==> config.mk <==
export PLATFORM = ihp-sg13g2
export DESIGN_NAME = resp_misr_compactor
export DESIGN_NICKNAME = d
export VERILOG_FILES = /design/src/rtl/resp_misr_compactor.sv
export SDC_FILE = /design/constraint.sdc
export NUM_CORES = 1
export LEC_CHECK = 0
export BUFFER_PORTS_ARGS = -buffer_cell sg13g2_buf_4
export CORE_UTILIZATION = 40
export CTS_BUF_LIST = sg13g2_buf_4
export CTS_CLUSTER_SIZE = 6
export DETAILED_ROUTE_END_ITERATION = 12
export PLACE_DENSITY_LB_ADDON = 0.05
export SYNTH_ARGS = -nofsm -noshare
export SYNTH_HDL_FRONTEND = slang
export SYNTH_SLANG_ARGS = --single-unit
==> constraint.sdc <==
create_clock -name clk -period 2.2 [get_ports clk]
set_input_delay 0.11 -clock clk [delete_from_list [all_inputs] [get_ports clk]]
set_output_delay 0.11 -clock clk [all_outputs]
set_load 0.05 [all_outputs]
==> src/rtl/resp_misr_compactor.sv <==
`default_nettype none
// ============================================================================
// Module   : resp_misr_compactor
// Brief    : Compacts a wide response bus into a MISR signature, one per run.
//            The bus is sampled on every in_valid cycle, after a fixed warm-up.
//            Optional feature macro: RESP_COMPARE_EN. It registers a compare
//            of the final signature against exp_sig, which is sampled at start.
// Revision : 1.0 - initial release
// ============================================================================
module resp_misr_compactor #(
    parameter int                DATA_W = 330,
    parameter int                SIG_W  = 32,
    parameter int                CNT_W  = 16,
    parameter int                WARMUP = 2,
    parameter logic [SIG_W-1:0]  POLY   = 32'h04C11DB7,
    parameter logic [SIG_W-1:0]  SEED   = 32'hFFFFFFFF
) (
    input  logic              clk,
    input  logic              rst,
    input  logic              start,
    input  logic              abort,
    input  logic [CNT_W-1:0]  cfg_cycles,
    input  logic              in_valid,
    input  logic [DATA_W-1:0] resp_data,
    input  logic [SIG_W-1:0]  exp_sig,
    output logic              busy,
    output logic              sig_valid,
    input  logic              sig_ready,
    output logic [SIG_W-1:0]  sig,
    output logic [CNT_W-1:0]  sample_cnt,
    output logic              match
);

    localparam int               C_NCHUNK  = (DATA_W + SIG_W - 1) / SIG_W;
    localparam int               C_PAD_W   = C_NCHUNK * SIG_W;
    localparam logic [CNT_W-1:0] C_ONE     = CNT_W'(1);
    localparam logic [CNT_W-1:0] C_CNT_MAX = '1;
    localparam logic [CNT_W-1:0] C_WARMUP  = CNT_W'(WARMUP);

    typedef enum logic [1:0] {
        S_IDLE   = 2'd0,
        S_WARMUP = 2'd1,
        S_RUN    = 2'd2,
        S_DONE   = 2'd3
    } state_t;

    state_t             r_state;
    state_t             w_next;
    logic [CNT_W-1:0]   r_cycles;
    logic [CNT_W-1:0]   r_warm_cnt;
    logic [C_PAD_W-1:0] w_padded;
    logic [SIG_W-1:0]   w_fold;
    logic [SIG_W-1:0]   w_step;
    logic               w_accept;
    logic               w_warm_tick;
    logic               w_absorb;

    // Zero-pad the bus to a whole number of signature-wide chunks
    assign w_padded = C_PAD_W'(resp_data);

    // XOR all chunks together into one signature-wide word
    always_comb begin
        w_fold = '0;
        for (int k = 0; k < C_NCHUNK; k++) begin
            w_fold = w_fold ^ w_padded[k*SIG_W +: SIG_W];
        end
    end

    assign w_step = {sig[SIG_W-2:0], 1'b0} ^ (sig[SIG_W-1] ? POLY : '0) ^ w_fold;

    assign busy      = (r_state != S_IDLE);
    assign sig_valid = (r_state == S_DONE);

    // State register
    always_ff @(posedge clk or posedge rst) begin
        if (rst) begin
            r_state <= S_IDLE;
        end else begin
            r_state <= w_next;
        end
    end

    // Next-state decode and datapath enables; abort overrides everything
    always_comb begin
        w_next      = r_state;
        w_accept    = 1'b0;
        w_warm_tick = 1'b0;
        w_absorb    = 1'b0;
        case (r_state)
            S_IDLE: begin
                if (start) begin
                    w_accept = 1'b1;
                    if (cfg_cycles == '0) begin
                        w_next = S_DONE;
                    end else if (WARMUP > 0) begin
                        w_next = S_WARMUP;
                    end else begin
                        w_next = S_RUN;
                    end
                end
            end
            S_WARMUP: begin
                if (in_valid) begin
                    w_warm_tick = 1'b1;
                    if (r_warm_cnt <= C_ONE) begin
                        w_next = S_RUN;
                    end
                end
            end
            S_RUN: begin
                if (in_valid) begin
                    w_absorb = 1'b1;
                    // r_cycles is nonzero here: a zero-length run skips RUN
                    if (sample_cnt >= (r_cycles - C_ONE)) begin
                        w_next = S_DONE;
                    end
                end
            end
            S_DONE: begin
                if (sig_ready) begin
                    w_next = S_IDLE;
                end
            end
            default: begin
                w_next = S_IDLE;
            end
        endcase
        if (abort) begin
            w_next      = S_IDLE;
            w_accept    = 1'b0;
            w_warm_tick = 1'b0;
            w_absorb    = 1'b0;
        end
    end

    // Signature, counters and run-length latch; values persist after abort
    always_ff @(posedge clk or posedge rst) begin
        if (rst) begin
            sig        <= SEED;
            sample_cnt <= '0;
            r_warm_cnt <= '0;
            r_cycles   <= '0;
        end else begin
            if (w_accept) begin
                sig        <= SEED;
                sample_cnt <= '0;
                r_cycles   <= cfg_cycles;
                r_warm_cnt <= C_WARMUP;
            end
            if (w_warm_tick) begin
                r_warm_cnt <= r_warm_cnt - C_ONE;
            end
            if (w_absorb) begin
                sig <= w_step;
                if (sample_cnt != C_CNT_MAX) begin
                    sample_cnt <= sample_cnt + C_ONE;
                end
            end
        end
    end

`ifdef RESP_COMPARE_EN
    logic [SIG_W-1:0] r_exp;
    logic             r_match;

    // Expected signature captured with the run; compare resolved on DONE entry
    always_ff @(posedge clk or posedge rst) begin
        if (rst) begin
            r_exp   <= '0;
            r_match <= 1'b0;
        end else begin
            if (w_accept) begin
                r_exp <= exp_sig;
            end
            if ((w_next == S_DONE) && (r_state != S_DONE)) begin
                r_match <= w_accept ? (SEED == exp_sig) : (w_step == r_exp);
            end else if (w_next != S_DONE) begin
                r_match <= 1'b0;
            end
        end
    end

    assign match = r_match & sig_valid;
`else
    logic w_unused_exp;
    assign w_unused_exp = ^exp_sig;
    assign match        = 1'b0;
`endif

endmodule
`default_nettype wire
==> ihp-sg13g2_excerpts/config.mk <==
# Excerpt of ihp-sg13g2/config.mk
# The design's config.mk overrides what is set with ?=.
export DONT_USE_CELLS += \
sg13g2_lgcp_1 \
sg13g2_sighold \
sg13g2_slgcp_1 \
sg13g2_dfrbp_2
export MIN_ROUTING_LAYER    ?= Metal2
export MAX_ROUTING_LAYER    ?= Metal5
==> ihp-sg13g2_excerpts/tech.lef <==
# Excerpt of ihp-sg13g2/lef/sg13g2_tech.lef
LAYER Metal2
  TYPE ROUTING ;
  DIRECTION VERTICAL ;
  PITCH 0.48 ;
  WIDTH 0.20 ;
END Metal2
LAYER Metal3
  TYPE ROUTING ;
  DIRECTION HORIZONTAL ;
  PITCH 0.42 ;
  WIDTH 0.20 ;
END Metal3
LAYER Metal4
  TYPE ROUTING ;
  DIRECTION VERTICAL ;
  PITCH 0.48 ;
  WIDTH 0.20 ;
END Metal4
LAYER Metal5
  TYPE ROUTING ;
  DIRECTION HORIZONTAL ;
  PITCH 0.42 ;
  WIDTH 0.20 ;
END Metal5
# Excerpt of ihp-sg13g2/lef/sg13g2_stdcell.lef
SITE CoreSite
  CLASS CORE ;
  SIZE 0.48 BY 3.78 ;
END CoreSite
==> ihp-sg13g2_excerpts/setRC.tcl <==
# Excerpt of ihp-sg13g2/setRC.tcl
# kohm/um and pF/um, for estimates until the routed wires are extracted.
set_layer_rc -layer Metal2 -resistance 2.53519E-03 -capacitance 1.69121E-04
set_layer_rc -layer Metal3 -resistance 1.54329E-03 -capacitance 1.82832E-04
set_layer_rc -layer Metal4 -resistance 6.31424E-04 -capacitance 1.66454E-04
set_layer_rc -layer Metal5 -resistance 6.84051E-04 -capacitance 8.57431E-05
set_wire_rc -signal -resistance 2.07259E-03 -capacitance 1.73072E-04
set_wire_rc -clock -resistance 2.48603E-03 -capacitance 1.44812E-04
==> ihp-sg13g2_excerpts/cells.lib <==
/* Parts of the Liberty data used for synthesis and timing (excerpt, values as in the source).
   Cells: for some kinds of gate, the type with the most instances after synthesis (run 1). Some
   cells of the worst setup path after layout (run 1) are included. Delay tables are given for some
   arcs of that path. Further tables are examples, with their first few index points only. Other
   cells, attributes and tables are omitted. */
/* ihp-sg13g2/lib/sg13g2_stdcell_typ_1p20V_25C.lib */
library (sg13g2_stdcell_typ_1p20V_25C) {
  delay_model : table_lookup;
  capacitive_load_unit (1,pf);
  leakage_power_unit : "1pW";
  time_unit : "1ns";
  voltage_unit : "1V";
  nom_temperature : 25;
  nom_voltage : 1.2;
  operating_conditions (sg13g2_stdcell_typ_1p20V_25C) {
    process : 1;
    temperature : 25;
    voltage : 1.2;
  }
  power_lut_template (POWER_7x7ds1) {
    variable_1 : input_transition_time;
    variable_2 : total_output_net_capacitance;
  }
  lu_table_template (TIMING_DELAY_7x7ds1) {
    variable_1 : input_net_transition;
    variable_2 : total_output_net_capacitance;
  }
  cell (sg13g2_dfrbpq_1) {
    area : 48.9888;
    cell_leakage_power : 510.516;
    pin (Q) {
      direction : "output";
      function : "IQ";
      timing () {
        related_pin : "CLK";
        timing_sense : non_unate;
        timing_type : rising_edge;
        cell_fall (TIMING_DELAY_7x7ds1) {
          index_1 ("0.0186, 0.0966, 0.174, 0.3294, 0.6408, 1.263, 2.5074");
          index_2 ("0.001, 0.0234, 0.039, 0.0648, 0.108, 0.18, 0.3");
          values ( \
            "0.154285, 0.209118, 0.243731, 0.300859, 0.396453, 0.555453, 0.820278", \
            "0.191894, 0.246853, 0.281603, 0.338701, 0.434144, 0.593605, 0.857955", \
            "0.217177, 0.272107, 0.306819, 0.363899, 0.459339, 0.618299, 0.883161", \
            "0.253708, 0.308658, 0.343414, 0.400468, 0.495945, 0.654813, 0.919667", \
            "0.304544, 0.359502, 0.394272, 0.451322, 0.546755, 0.705678, 0.97054", \
            "0.373717, 0.428682, 0.463415, 0.520528, 0.615938, 0.774976, 1.03977", \
            "0.460282, 0.51517, 0.549932, 0.607023, 0.702482, 0.861511, 1.12629" \
          );
        }
      }
    }
    pin (CLK) {
      direction : "input";
      capacitance : 0.00276968;
    }
    pin (D) {
      direction : "input";
      capacitance : 0.00141962;
    }
    pin (RESET_B) {
      direction : "input";
      capacitance : 0.00508666;
    }
    ff (IQ,IQN) {
      clear : "RESET_B'";
      clocked_on : "CLK";
      next_state : "D";
    }
  }
  cell (sg13g2_nand3_1) {
    area : 9.072;
    cell_leakage_power : 87.1848;
    pin (Y) {
      direction : "output";
      function : "!(A*B*C)";
    }
    pin (A) {
      direction : "input";
      capacitance : 0.00287977;
    }
    pin (B) {
      direction : "input";
      capacitance : 0.00300949;
    }
    pin (C) {
      direction : "input";
      capacitance : 0.00297917;
    }
  }
  cell (sg13g2_nor4_2) {
    area : 21.7728;
    pin (Y) {
      direction : "output";
      function : "!(A+B+C+D)";
      timing () {
        related_pin : "D";
        timing_sense : negative_unate;
        timing_type : combinational;
        cell_rise (TIMING_DELAY_7x7ds1) {
          index_1 ("0.0186, 0.0966, 0.174, 0.3294, 0.6408, 1.263, 2.5074");
          index_2 ("0.001, 0.0468, 0.078, 0.1296, 0.216, 0.36, 0.6");
          values ( \
            "0.0622659, 0.339914, 0.524625, 0.829638, 1.33947, 2.18925, 3.60652", \
            "0.0865372, 0.365531, 0.550956, 0.856861, 1.36738, 2.21835, 3.6346", \
            "0.10441, 0.392836, 0.578081, 0.88404, 1.39485, 2.24543, 3.66182", \
            "0.129409, 0.45039, 0.636735, 0.941819, 1.453, 2.30386, 3.72115", \
            "0.166101, 0.55329, 0.753328, 1.06395, 1.57442, 2.42375, 3.84058", \
            "0.220015, 0.705173, 0.942359, 1.28658, 1.81679, 2.66525, 4.07752", \
            "0.301002, 0.919793, 1.21571, 1.63282, 2.23821, 3.14494, 4.57077" \
          );
        }
      }
    }
    pin (A) {
      direction : "input";
      capacitance : 0.00575888;
    }
    pin (B) {
      direction : "input";
      capacitance : 0.00571716;
    }
    pin (C) {
      direction : "input";
      capacitance : 0.00567206;
    }
    pin (D) {
      direction : "input";
      capacitance : 0.00553397;
    }
  }
  cell (sg13g2_o21ai_1) {
    area : 9.072;
    cell_leakage_power : 126.64;
    pin (Y) {
      direction : "output";
      function : "!((A1+A2)*B1)";
    }
    pin (A1) {
      direction : "input";
      capacitance : 0.00337155;
    }
    pin (A2) {
      direction : "input";
      capacitance : 0.0033406;
    }
    pin (B1) {
      direction : "input";
      capacitance : 0.00320963;
    }
  }
  cell (sg13g2_xnor2_1) {
    area : 14.5152;
    cell_leakage_power : 194.767;
    pin (Y) {
      direction : "output";
      function : "!(A^B)";
      internal_power () {
        related_pin : "B";
        rise_power (POWER_7x7ds1) {
          index_1 ("0.0186, 0.0966, 0.174");
          index_2 ("0.001, 0.0234");
          values ( \
            "0.00795466, 0.0079216", \
            "0.00761747, 0.00777512", \
            "0.00762305, 0.00778906" \
          );
        }
      }
    }
    pin (A) {
      direction : "input";
      capacitance : 0.00562179;
    }
    pin (B) {
      direction : "input";
      capacitance : 0.00508831;
    }
  }
}
Cells and area after synthesis (run 1), for the excerpt's cell types

Cells by type:

| library cell     | number | area (sq um) |
|---|---|---|
| xnor2_1          | 309    | 4,485.2 |
| dfrbpq_1         | 82     | 4,017.1 |
| o21ai_1          | 75     | 680.4 |
| nand3_1          | 53     | 480.8 |
| nor4_2           | 3      | 65.3 |
| other types (29) | 375    | 3,586.8 |
| total            | 897    | 13,315.6 |

Cell delays on the worst setup path of the routed design (run 1)

With extracted wires. A load is pins plus wire; the timer also models wire resistance, so a delay can differ from the table's value at that load.

Path type: reg2reg
Launch clock arrival: 0.2898 ns

Arc by arc:

| library cell | pins     | edge in and out | input wire delay (ns) | input slew (ns) | load capacitance (pF) | arc delay (ns) | arrival at the output (ns) |
|---|---|---|---|---|---|---|---|
| dfrbpq_1     | CLK to Q | rise to fall    | 0.0000                | 0.0494          | 0.0294                | 0.2371         | 0.5269 |
| or4_1        | A to X   | fall to fall    | 0.0005                | 0.0958          | 0.0457                | 0.3567         | 0.8840 |
| nor4_2       | D to Y   | fall to rise    | 0.0004                | 0.1664          | 0.0196                | 0.2197         | 1.1041 |
| mux2_1       | S to X   | rise to fall    | 0.0002                | 0.2268          | 0.0080                | 0.2243         | 1.3286 |
| a21oi_1      | B1 to Y  | fall to rise    | 0.0001                | 0.0480          | 0.0035                | 0.0696         | 1.3982 |
| and3_1       | C to X   | rise to rise    | 0.0000                | 0.0597          | 0.0055                | 0.1333         | 1.5316 |
| nand4_1      | D to Y   | rise to fall    | 0.0001                | 0.0411          | 0.0126                | 0.1832         | 1.7148 |
| a21oi_1      | A1 to Y  | fall to rise    | 0.0003                | 0.1699          | 0.0042                | 0.1074         | 1.8225 |
| or2_1        | B to X   | rise to rise    | 0.0000                | 0.0676          | 0.0034                | 0.0806         | 1.9032 |

Arrival time: 1.9032 ns
Data required time: 2.3794 ns
Slack: 0.4762 ns

==> impl_metrics.tcl, run 1 <==
set metrics [dict create \
    end_kind "flip-flop" \
    design_area_sq_mm 0.0197 \
    yosysWarnings 1 \
    start_kind "flip-flop" \
    ir_drop_uv 4730 \
    post-route-min-period_ns 1.72 \
    hpwl_um 36700 \
    fp.dieW_um 217 \
    worstPathArrival_ns 1.90 \
    die_area_sq_mm 0.0473 \
    ys_ff_latch 82 \
    maxCapViolCount 0 \
    die_h_um 217 \
    p_clk_frac 0.097 \
    place_ws_ns 0.516 \
    ys_seq_area_frac 0.302 \
    core_area_sq_mm 0.0323 \
    syn_to_final_growth_pct 47.8 \
    cts.path.max_buffers 2 \
    seq_power_share 0.434 \
    worst-setup-path-type "flip-flop to flip-flop" \
    numCtsBuffers 17 \
    synthCells 897 \
    setup_viol 0 \
    drv_fanout 1 \
    vias_per_cell 5.34 \
    status "finished, violations left" \
    rows 47 \
    ant_nets 0 \
    gp_congestion 0.693 \
    violations "fanout limit" \
    rsz0062_at_grt "false" \
    wl_um 41000 \
    hold_viol 0 \
    max_clock_freq_mhz 580 \
    setup_slack_ns 0.476 \
    cts.sinks 82 \
    fin_crit_sh 0.784 \
    slew_headroom 0.871 \
    cp_max_fo 8 \
    slew_viol_final 0 \
    clk_latency_ns 0.29 \
    cts_tree "done" \
    synth_cell_types 34 \
    syn_nets 1281 \
    min_path_type "primary input to flip-flop" \
    dpl-instance-area_sq_mm 0.0191 \
    finClkSkew_ns 0.00686 \
    combPwrFrac 0.469 \
    antenna_found_initial 0 \
    grt_max_degree 17 \
    required_ns 2.38 \
    n_antenna_cell 0 \
    power_w 0.00669 \
    netlist_area_sq_mm 0.0133 \
    initial_core_util 0.412 \
    clockRootBuffer "buf_4" \
    route.detailed.drc 0 \
    setup_tns_ns 0 \
    clkTransAtPathRegs_ns 0.05 \
    grt_usage 0.114 \
    wl_per_cell_um 30.4 \
    switching_share 0.333 \
    nets 1718 \
    io_pins 435 \
    power.internal_w 0.00446 \
    p_sw_w 0.00223 \
    synth_area_per_cell_sq_um 14.8 \
    dr.pass1.iters 4 \
    cts_max_level 4 \
    worst_pin_slew_ns 0.323 \
    tap_cells 0 \
    layout-drive-gt1-share 0.319 \
    io_buffers 401 \
    power.density_mw_per_mm2 340 \
    drtIter0Drc 231 \
    globalRouteOverflowTotal 0 \
    grt_pass1_wl_um 59500 \
    grt_pass1_vias 7964 \
    p_leak_nw 939 \
    cts_setup_buffers 0 \
    vias 7183 \
]
-- power groups by stage --
stage | registers [W] | clock network, W | logic (W)
after floorplan | 0.00281 | 0 | 0.00222
after global placement | 0.00293 | 0 | 0.00310
after detailed placement | 0.00294 | 0 | 0.00314
after CTS | 0.00291 | 0.000667 | 0.00316
after global routing | 0.00295 | 0.000729 | 0.00342
final | 0.00290 | 0.000649 | 0.00314
-- synthesized netlist by cell type, drive strengths merged --
library cell / number / area share
xnor2: 309 / 0.34
dfrbpq: 82 / 0.30
o21ai: 75 / 0.051
buf: 55 / 0.034
nand3: 53 / 0.036
inv: 51 / 0.021
nor2: 37 / 0.020
xor2: 37 / 0.040
nand2: 30 / 0.016
a21oi: 28 / 0.019
nand2b: 16 / 0.011
nor3: 16 / 0.013
nor4: 16 / 0.016
nor2b: 13 / 0.0089
and3: 11 / 0.010
mux2: 11 / 0.015
or2: 10 / 0.0068
and2: 9 / 0.0061
a22oi: 8 / 0.0065
a221oi: 6 / 0.0065
and4: 5 / 0.0055
nand4: 5 / 0.0041
a21o: 4 / 0.0038
nand3b: 3 / 0.0029
or3: 3 / 0.0029
or4: 3 / 0.0033
tielo: 1 / 0.00055
-- path summary, 6_finish.rpt --
kind                                       startpoint                          to  slack [ns]  cells after the start
min in group asynchronous                         rst          sig[5]$_DFFE_PP1P_        0.15                      2
max reg2reg                   r_cycles[0]$_DFFE_PP0P_      r_state[0]$_DFFE_PP0P_        0.48                      8
max in group asynchronous                         rst         sig[24]$_DFFE_PP1P_        1.42                      5
min reg2reg                r_warm_cnt[15]$_DFFE_PP0P_  r_warm_cnt[15]$_DFFE_PP0P_        0.29                      1
min                                             abort      r_state[1]$_DFFE_PP0P_        0.06                      4
max                           r_cycles[0]$_DFFE_PP0P_      r_state[0]$_DFFE_PP0P_        0.48                      8
-- cell families after synthesis --
family                    Yosys count  share of synthesized area
DFF                                82                      0.302
and+or+nand+nor                   230                      0.163
other                               1                   0.000545
muxes                              11                     0.0150
xor gates and xnor gates          346                      0.377
AOI/OAI and AO/OA                 121                     0.0875
buffers and inverters             106                     0.0548
-- through the flow --
step / util / hold slack (ns) / cells
after CTS: 0.607 / 0.00181 / 1343
after detailed placement: 0.591 / 0.277 / 1299
after floorplan: - / 0.206 / 897
after global placement: 0.591 / 0.277 / 1299
after global routing: 0.609 / 0.0232 / 1346
final: 0.609 / 0.0571 / 1346
-- layout make-up --
class	instances	area [sq um]
clock buffers	17	247
clock inverters	14	76.2
fillers	1767	12600
inverters	51	278
multi-input cells	708	8560
flip-flops and latches	82	4020
tie cells	1	7.26
repair buffers	473	6490
-- critical path, cell delays in order (launching register included) --
cell      delay (ns)
dfrbpq_1        0.24
or4_1           0.36
nor4_2          0.22
mux2_1          0.22
a21oi_1         0.07
and3_1          0.13
nand4_1         0.18
a21oi_1         0.11
or2_1           0.08
-- sequential cells by signal, summed over array words and instances (netlist names) --
name	count
sample_cnt	16
sig	32
r_state	2
r_cycles	16
r_warm_cnt	16
-- layout by cell type (no fill, tap or decap), types with 6 or more instances in the layout --
cell / instances
buf_4: 418
xnor2_1: 309
dfrbpq_1: 82
o21ai_1: 75
inv_1: 65
buf_1: 54
nand3_1: 53
xor2_1: 37
nor2_1: 37
nand2_1: 30
a21oi_1: 27
dlygate4sd3_1: 16
nand2b_1: 15
nor4_1: 13
nor2b_1: 13
nor3_1: 12
and3_1: 11
mux2_1: 11
or2_1: 10
and2_1: 9
a22oi_1: 8
a221oi_1: 6
-- layer usage --
metal	routed length, um	share of wire	global-route usage	vias to the layer above
Metal1	-	-	-	3865
Metal2	20600	0.50	0.264	3240
Metal3	19900	0.49	0.199	78
Metal4	452	0.011	0	0
Metal5	0	0	0	-
-- repair_timing --
item | 4_1_cts | 5_1_grt
hold buffers | 13 | 3
hold endpoints to repair | 13 | 3
setup endpoints to repair | 0 | 0
gates resized for setup | 0 | 0
Note: power is estimated with default switching activity, not from simulation.
==> inputs of run 2 (changes only) <==
clock period = 1.4 ns   (was 2.2 ns; I/O delays follow)
==> run 2 against run 1 <==
Effect of this change:
- the run ends with fanout limit, setup timing unresolved
- worst setup slack lost 0.60 ns
- non-clock buffer count increased by 54
- final area rose by 2.3%
- worst hold slack worse by 0.038 ns
- via count is 2.1% higher
- sequential power grew 55%
- combinational power up 64%
- critical path type unchanged
- highest routed layer unchanged
==> impl_metrics.tcl, run 2 (synthesis gave the netlist of run 1 again) <==
set metrics [dict create \
    rsz0062_at_grt "true" \
    hold_ws_ns 0.0190 \
    wl_metal3_um 19500 \
    final_cell_mix "buf_4, xnor2_1, buf_1, dfrbpq_1, o21ai_1" \
    worst_pin_slew_ns 0.284 \
    setup_slack_ns -0.123 \
    drtIter0Drc 281 \
    fp.dieW_um 217 \
    io_pins 435 \
    rows 47 \
    cp_slowest_cell "or4_1" \
    top_layer "Metal4" \
    nets 1772 \
    initial_core_util 0.412 \
    antenna_found_initial 0 \
    cts_tree "done" \
    cp_max_fo 4 \
    vias_per_cell 5.24 \
    die_area_sq_mm 0.0473 \
    design_area_sq_mm 0.0201 \
    globalRouteOverflowTotal 0 \
    ant_nets 0 \
    wl_um 40900 \
    dr_wl_metal4_um 606 \
    layout-drive-gt1-share 0.319 \
    fillers 1785 \
    slew_headroom 0.887 \
    n_antenna_cell 0 \
    route.detailed.drc 0 \
    path_cells "or4_1, buf_4, nor4_2, a21o_1, nand4_1, a21oi_2, nand3b_1, a21oi_1, or2_1" \
    grt_pass1_wl_um 59800 \
    post-route-min-period_ns 1.52 \
    die_h_um 217 \
    grt_max_degree 17 \
    end_kind "flip-flop" \
    required_ns 1.59 \
    max_stage_delay_ns 0.26 \
    clkTransAtPathRegs_ns 0.05 \
    finClkSkew_ns 0.00799 \
    layout_commonest_cell "buf_4" \
    numCtsBuffers 17 \
    power_w 0.0107 \
    dr.pass1.iters 7 \
    fin_util 0.623 \
    largest_reg_flops 32 \
    clk_latency_ns 0.30 \
    routedLengthmetal2_um 20700 \
    max_clock_freq_mhz 657 \
    hold_viol 0 \
    drv_fanout 1 \
    status "finished, violations left" \
    cts.path.max_buffers 2 \
    core_area_sq_mm 0.0323 \
    tap_cells 0 \
    clockRootBuffer "buf_4" \
    power.density_mw_per_mm2 531 \
    place_inst 1350 \
    start_kind "flip-flop" \
    multiInputGateArea_sq_mm 0.00857 \
    slew_viol_final 0 \
    cts_max_level 4 \
    ir_drop_uv 9230 \
    fin_crit_sh 1.09 \
    critPathBufInv 1 \
    p_leak_nw 908 \
    gp_congestion 0.681 \
    worst-setup-path-type "flip-flop to flip-flop" \
    io_buffers 401 \
    syn_to_final_growth_pct 51.2 \
    violations "fanout limit, setup timing" \
    dpl-instance-area_sq_mm 0.0195 \
    worstPathArrival_ns 1.71 \
    hpwl_um 36600 \
    top_register "sig" \
    cp_top_family "simple AND/OR/NAND/NOR gates" \
    cts.sinks 82 \
    grt_usage 0.115 \
    setup_viol 1 \
    grt_pass1_vias 8258 \
    maxCapViolCount 0 \
    min_path_type "primary input to flip-flop" \
    instances_no_fill 1400 \
    regArea_sq_mm 0.00402 \
    wl_per_cell_um 29.2 \
    vias 7335 \
]
## run 2: changes by cell type in the layout (fill, tap and decap cells not counted)
cell	change
nor4_2	+1
buf_2	+11
buf_4	+3
inv_1	-1
dlygate4sd3_1	+1
dfrbpq_2	+1
buf_1	+39
inv_2	+1
dfrbpq_1	-1
nor4_1	-1
## run 2: what timing repair did
item | CTS | global route
setup buffers | 1 | 1
pin swaps | 2 | 2
hold buffers | 17 | 0
endpoints found under the setup margin | 1 | 6
gates resized for setup | 1 | 4
hold endpoints to repair | 17 | 0
## run 2: layout make-up
class,instances,share of cell area
repair buffers,527,0.344
multi-input cells,708,0.426
flip-flops and latches,82,0.200
tie cells,1,0.000360
clock inverters,14,0.00378
inverters,51,0.0139
clock buffers,17,0.0123
## run 2: metal layers
layer   track usage  vias up
Metal4     0.000930        0
Metal3        0.199       95
Metal5            0        -
Metal2        0.265     3269
Metal1            -     3971
## run 2: worst reg2reg max path: cells and delay by family (launching register included)
| kind | cells | stage delay (ns) |
|---|---|---|
| AOI/OAI and AO/OA | 3 | 0.35 |
| buffers and inverters | 1 | 0.11 |
| DFF | 1 | 0.18 |
| and+or+nand+nor | 5 | 0.78 |
## run 2: per-stage QoR
stage               setup TNS, ns  setup WS (ns)
finish                     -0.123         -0.123
CTS                        -0.112         -0.112
floorplan                 -0.0374        -0.0374
detailed placement         -0.112         -0.112
global placement          -0.0765        -0.0765
global route               -0.236         -0.223
## run 2: final timing paths
path                                            from                        end  slack [ns]  depth (start not counted)
max reg2reg                  r_cycles[0]$_DFFE_PP0P_     r_state[0]$_DFFE_PP0P_       -0.12                          9
min in group asynchronous                        rst    r_cycles[8]$_DFFE_PP0P_        0.12                          3
min                                            start  r_warm_cnt[0]$_DFFE_PP0P_        0.02                          4
max                          r_cycles[0]$_DFFE_PP0P_     r_state[0]$_DFFE_PP0P_       -0.12                          9
max in group asynchronous                        rst        sig[16]$_DFFE_PP1P_        0.93                          4
min reg2reg                r_warm_cnt[7]$_DFFE_PP0P_  r_warm_cnt[7]$_DFFE_PP0P_        0.29                          1
## run 2: where the power goes
part / switching (W) / total (W) / internal, W
logic: 0.00261 / 0.00515 / 0.00254
registers: 0.000391 / 0.00450 / 0.00411
clock network: 0.000556 / 0.00103 / 0.000473
==> inputs of run 3 (changes only) <==
CELL_PAD_IN_SITES_DETAIL_PLACEMENT = 0   (was default)
CELL_PAD_IN_SITES_GLOBAL_PLACEMENT = 1   (was default)
CORE_UTILIZATION = 33   (was 40)
clock period = 1.32 ns   (was 1.4 ns; I/O delays follow)
==> run 3 against run 2 <==
Effect of this change:
- the run still ends with fanout limit, setup timing unresolved
- routed wire length is 2.9% higher
- global-route usage is 1.4 points lower
- critical path depth grew 1
==> impl_metrics.tcl, run 3 (synthesis gave the netlist of run 1 again) <==
set metrics [dict create \
    slew_viol_final 0 \
    p_leak_nw 1320 \
    power.internal_w 0.00770 \
    min_path_type "primary input to flip-flop" \
    vias_per_cell 5.13 \
    worst-setup-path-type "flip-flop to flip-flop" \
    route.detailed.drc 0 \
    p_clk_frac 0.095 \
    cts.path.max_buffers 2 \
    grt_usage 0.100 \
    nets 1807 \
    cp_max_fo 4 \
    grt_pass1_wl_um 61600 \
    cp_slowest_cell "or4_1" \
    combPwrFrac 0.491 \
    required_ns 1.51 \
    rsz0062_at_grt "true" \
    clkTransAtPathRegs_ns 0.05 \
    fin_util 0.523 \
    fin_crit_sh 1.15 \
    syn_to_final_growth_pct 54.4 \
    hpwl_um 37700 \
    crit_top_cell "nand2_1" \
    grt_pass1_vias 8217 \
    design_area_sq_mm 0.0206 \
    p_sw_w 0.00388 \
    dpl-instance-area_sq_mm 0.0198 \
    status "finished, violations left" \
    seq_power_share 0.414 \
    fp.dieW_um 236 \
    io_pins 435 \
    globalRouteOverflowTotal 0 \
    maxCapViolCount 0 \
    wl_per_cell_um 29.3 \
    die_area_sq_mm 0.0556 \
    gp_congestion 0.663 \
    top_register "sig" \
    setup_viol 1 \
    finClkSkew_ns 0.00958 \
    drtIter0Drc 291 \
    numCtsBuffers 17 \
    rows 52 \
    clockRootBuffer "buf_4" \
    place_inst 1377 \
    antenna_found_initial 0 \
    cts.sinks 82 \
    core_area_sq_mm 0.0393 \
    cts_max_level 4 \
    layout-drive-gt1-share 0.330 \
    path_cells "or4_1, buf_4, nor4_2, buf_1, mux2_1, nand2_1, nand4_1, nand2_1, a21oi_1, or2_1" \
    start_kind "flip-flop" \
    worst_pin_slew_ns 0.278 \
    dr.pass1.iters 4 \
    slew_headroom 0.889 \
    end_kind "flip-flop" \
    power_w 0.0116 \
    max_clock_freq_mhz 660 \
    setup_slack_ns -0.194 \
    ant_nets 0 \
    layout_commonest_cell "buf_4" \
    switching_share 0.335 \
    n_antenna_cell 0 \
    ir_drop_uv 13400 \
    instances_no_fill 1435 \
    largest_reg_flops 32 \
    initial_core_util 0.338 \
    violations "fanout limit, setup timing" \
    worstPathArrival_ns 1.70 \
    grt_max_degree 17 \
    drv_fanout 1 \
    reg2reg_slack_ns -0.19 \
    max_stage_delay_ns 0.26 \
    power.density_mw_per_mm2 563 \
    hold_viol 0 \
    io_buffers 401 \
    wl_um 42000 \
    die_h_um 236 \
    clk_latency_ns 0.30 \
    cts_tree "done" \
    final_cell_mix "buf_4, xnor2_1, buf_1, o21ai_1, dfrbpq_1" \
    vias 7356 \
    tap_cells 0 \
    post-route-min-period_ns 1.51 \
]
==> run 3: cell type report <==
| cell class | count | area [sq um] |
|---|---|---|
| tie cells | 1 | 7.26 |
| repair buffers | 562 | 7290 |
| multi-input cells | 708 | 8640 |
| inverters | 51 | 279 |
| flip-flops and latches | 82 | 4030 |
| fillers | 2340 | 18800 |
| clock buffers | 17 | 247 |
| clock inverters | 14 | 76.2 |
==> run 3: through the flow <==
| step | setup TNS, ns | setup slack [ns] | hold WS [ns] |
|---|---|---|---|
| after floorplan | -0.117 | -0.117 | 0.162 |
| after global placement | -0.178 | -0.178 | 0.235 |
| after detailed placement | -0.209 | -0.183 | 0.242 |
| after CTS | -0.170 | -0.170 | 0.0573 |
| after global routing | -0.380 | -0.267 | 0.0518 |
| final | -0.194 | -0.194 | 0.0700 |
==> run 3: critical path, delay by kind of cell (launching register included) <==
family,cells,cell delay (ns)
AO/OA/AOI/OAI,1,0.06
buffers and inverters,2,0.23
flip-flops,1,0.18
multiplexers,1,0.16
AND/OR/NAND/NOR,6,0.75
==> run 3: path summary, 6_finish.rpt <==
kind	startpoint	end	cells after the start
max	r_cycles[3]$_DFFE_PP0P_	r_state[0]$_DFFE_PP0P_	10
min	resp_data[269]	sig[13]$_DFFE_PP1P_	4
max reg2reg	r_cycles[3]$_DFFE_PP0P_	r_state[0]$_DFFE_PP0P_	10
min reg2reg	r_warm_cnt[9]$_DFFE_PP0P_	r_warm_cnt[9]$_DFFE_PP0P_	2
max in group asynchronous	rst	sample_cnt[12]$_DFF_PP0_	4
min in group asynchronous	rst	sig[10]$_DFFE_PP1P_	3
==> run 3: timing repair <==
action / in CTS / in global routing
cloned: 0 / 0
setup buffers: 3 / 7
endpoints found under the setup margin: 14 / 57
pin swaps: 8 / 19
resized for setup: 8 / 14
hold buffers: 18 / 0
hold endpoints to repair: 18 / 0
==> run 3: power groups by stage <==
stage	clock network [W]	registers (W)	logic [W]
2_1_floorplan	0	0.00468	0.00370
3_3_place_gp	0	0.00484	0.00559
3_5_place_dp	0	0.00483	0.00561
4_1_cts	0.00115	0.00480	0.00569
5_1_grt	0.00124	0.00488	0.00621
6_report	0.00110	0.00480	0.00569
==> run 3: layer usage <==
layer / part of all wire / vias up / track usage / wire (um)
Metal5: 0 / - / 0 / 0
Metal1: - / 4048 / - / -
Metal3: 0.47 / 74 / 0.172 / 19900
Metal2: 0.52 / 3234 / 0.235 / 21800
Metal4: 0.0097 / 0 / 0 / 407
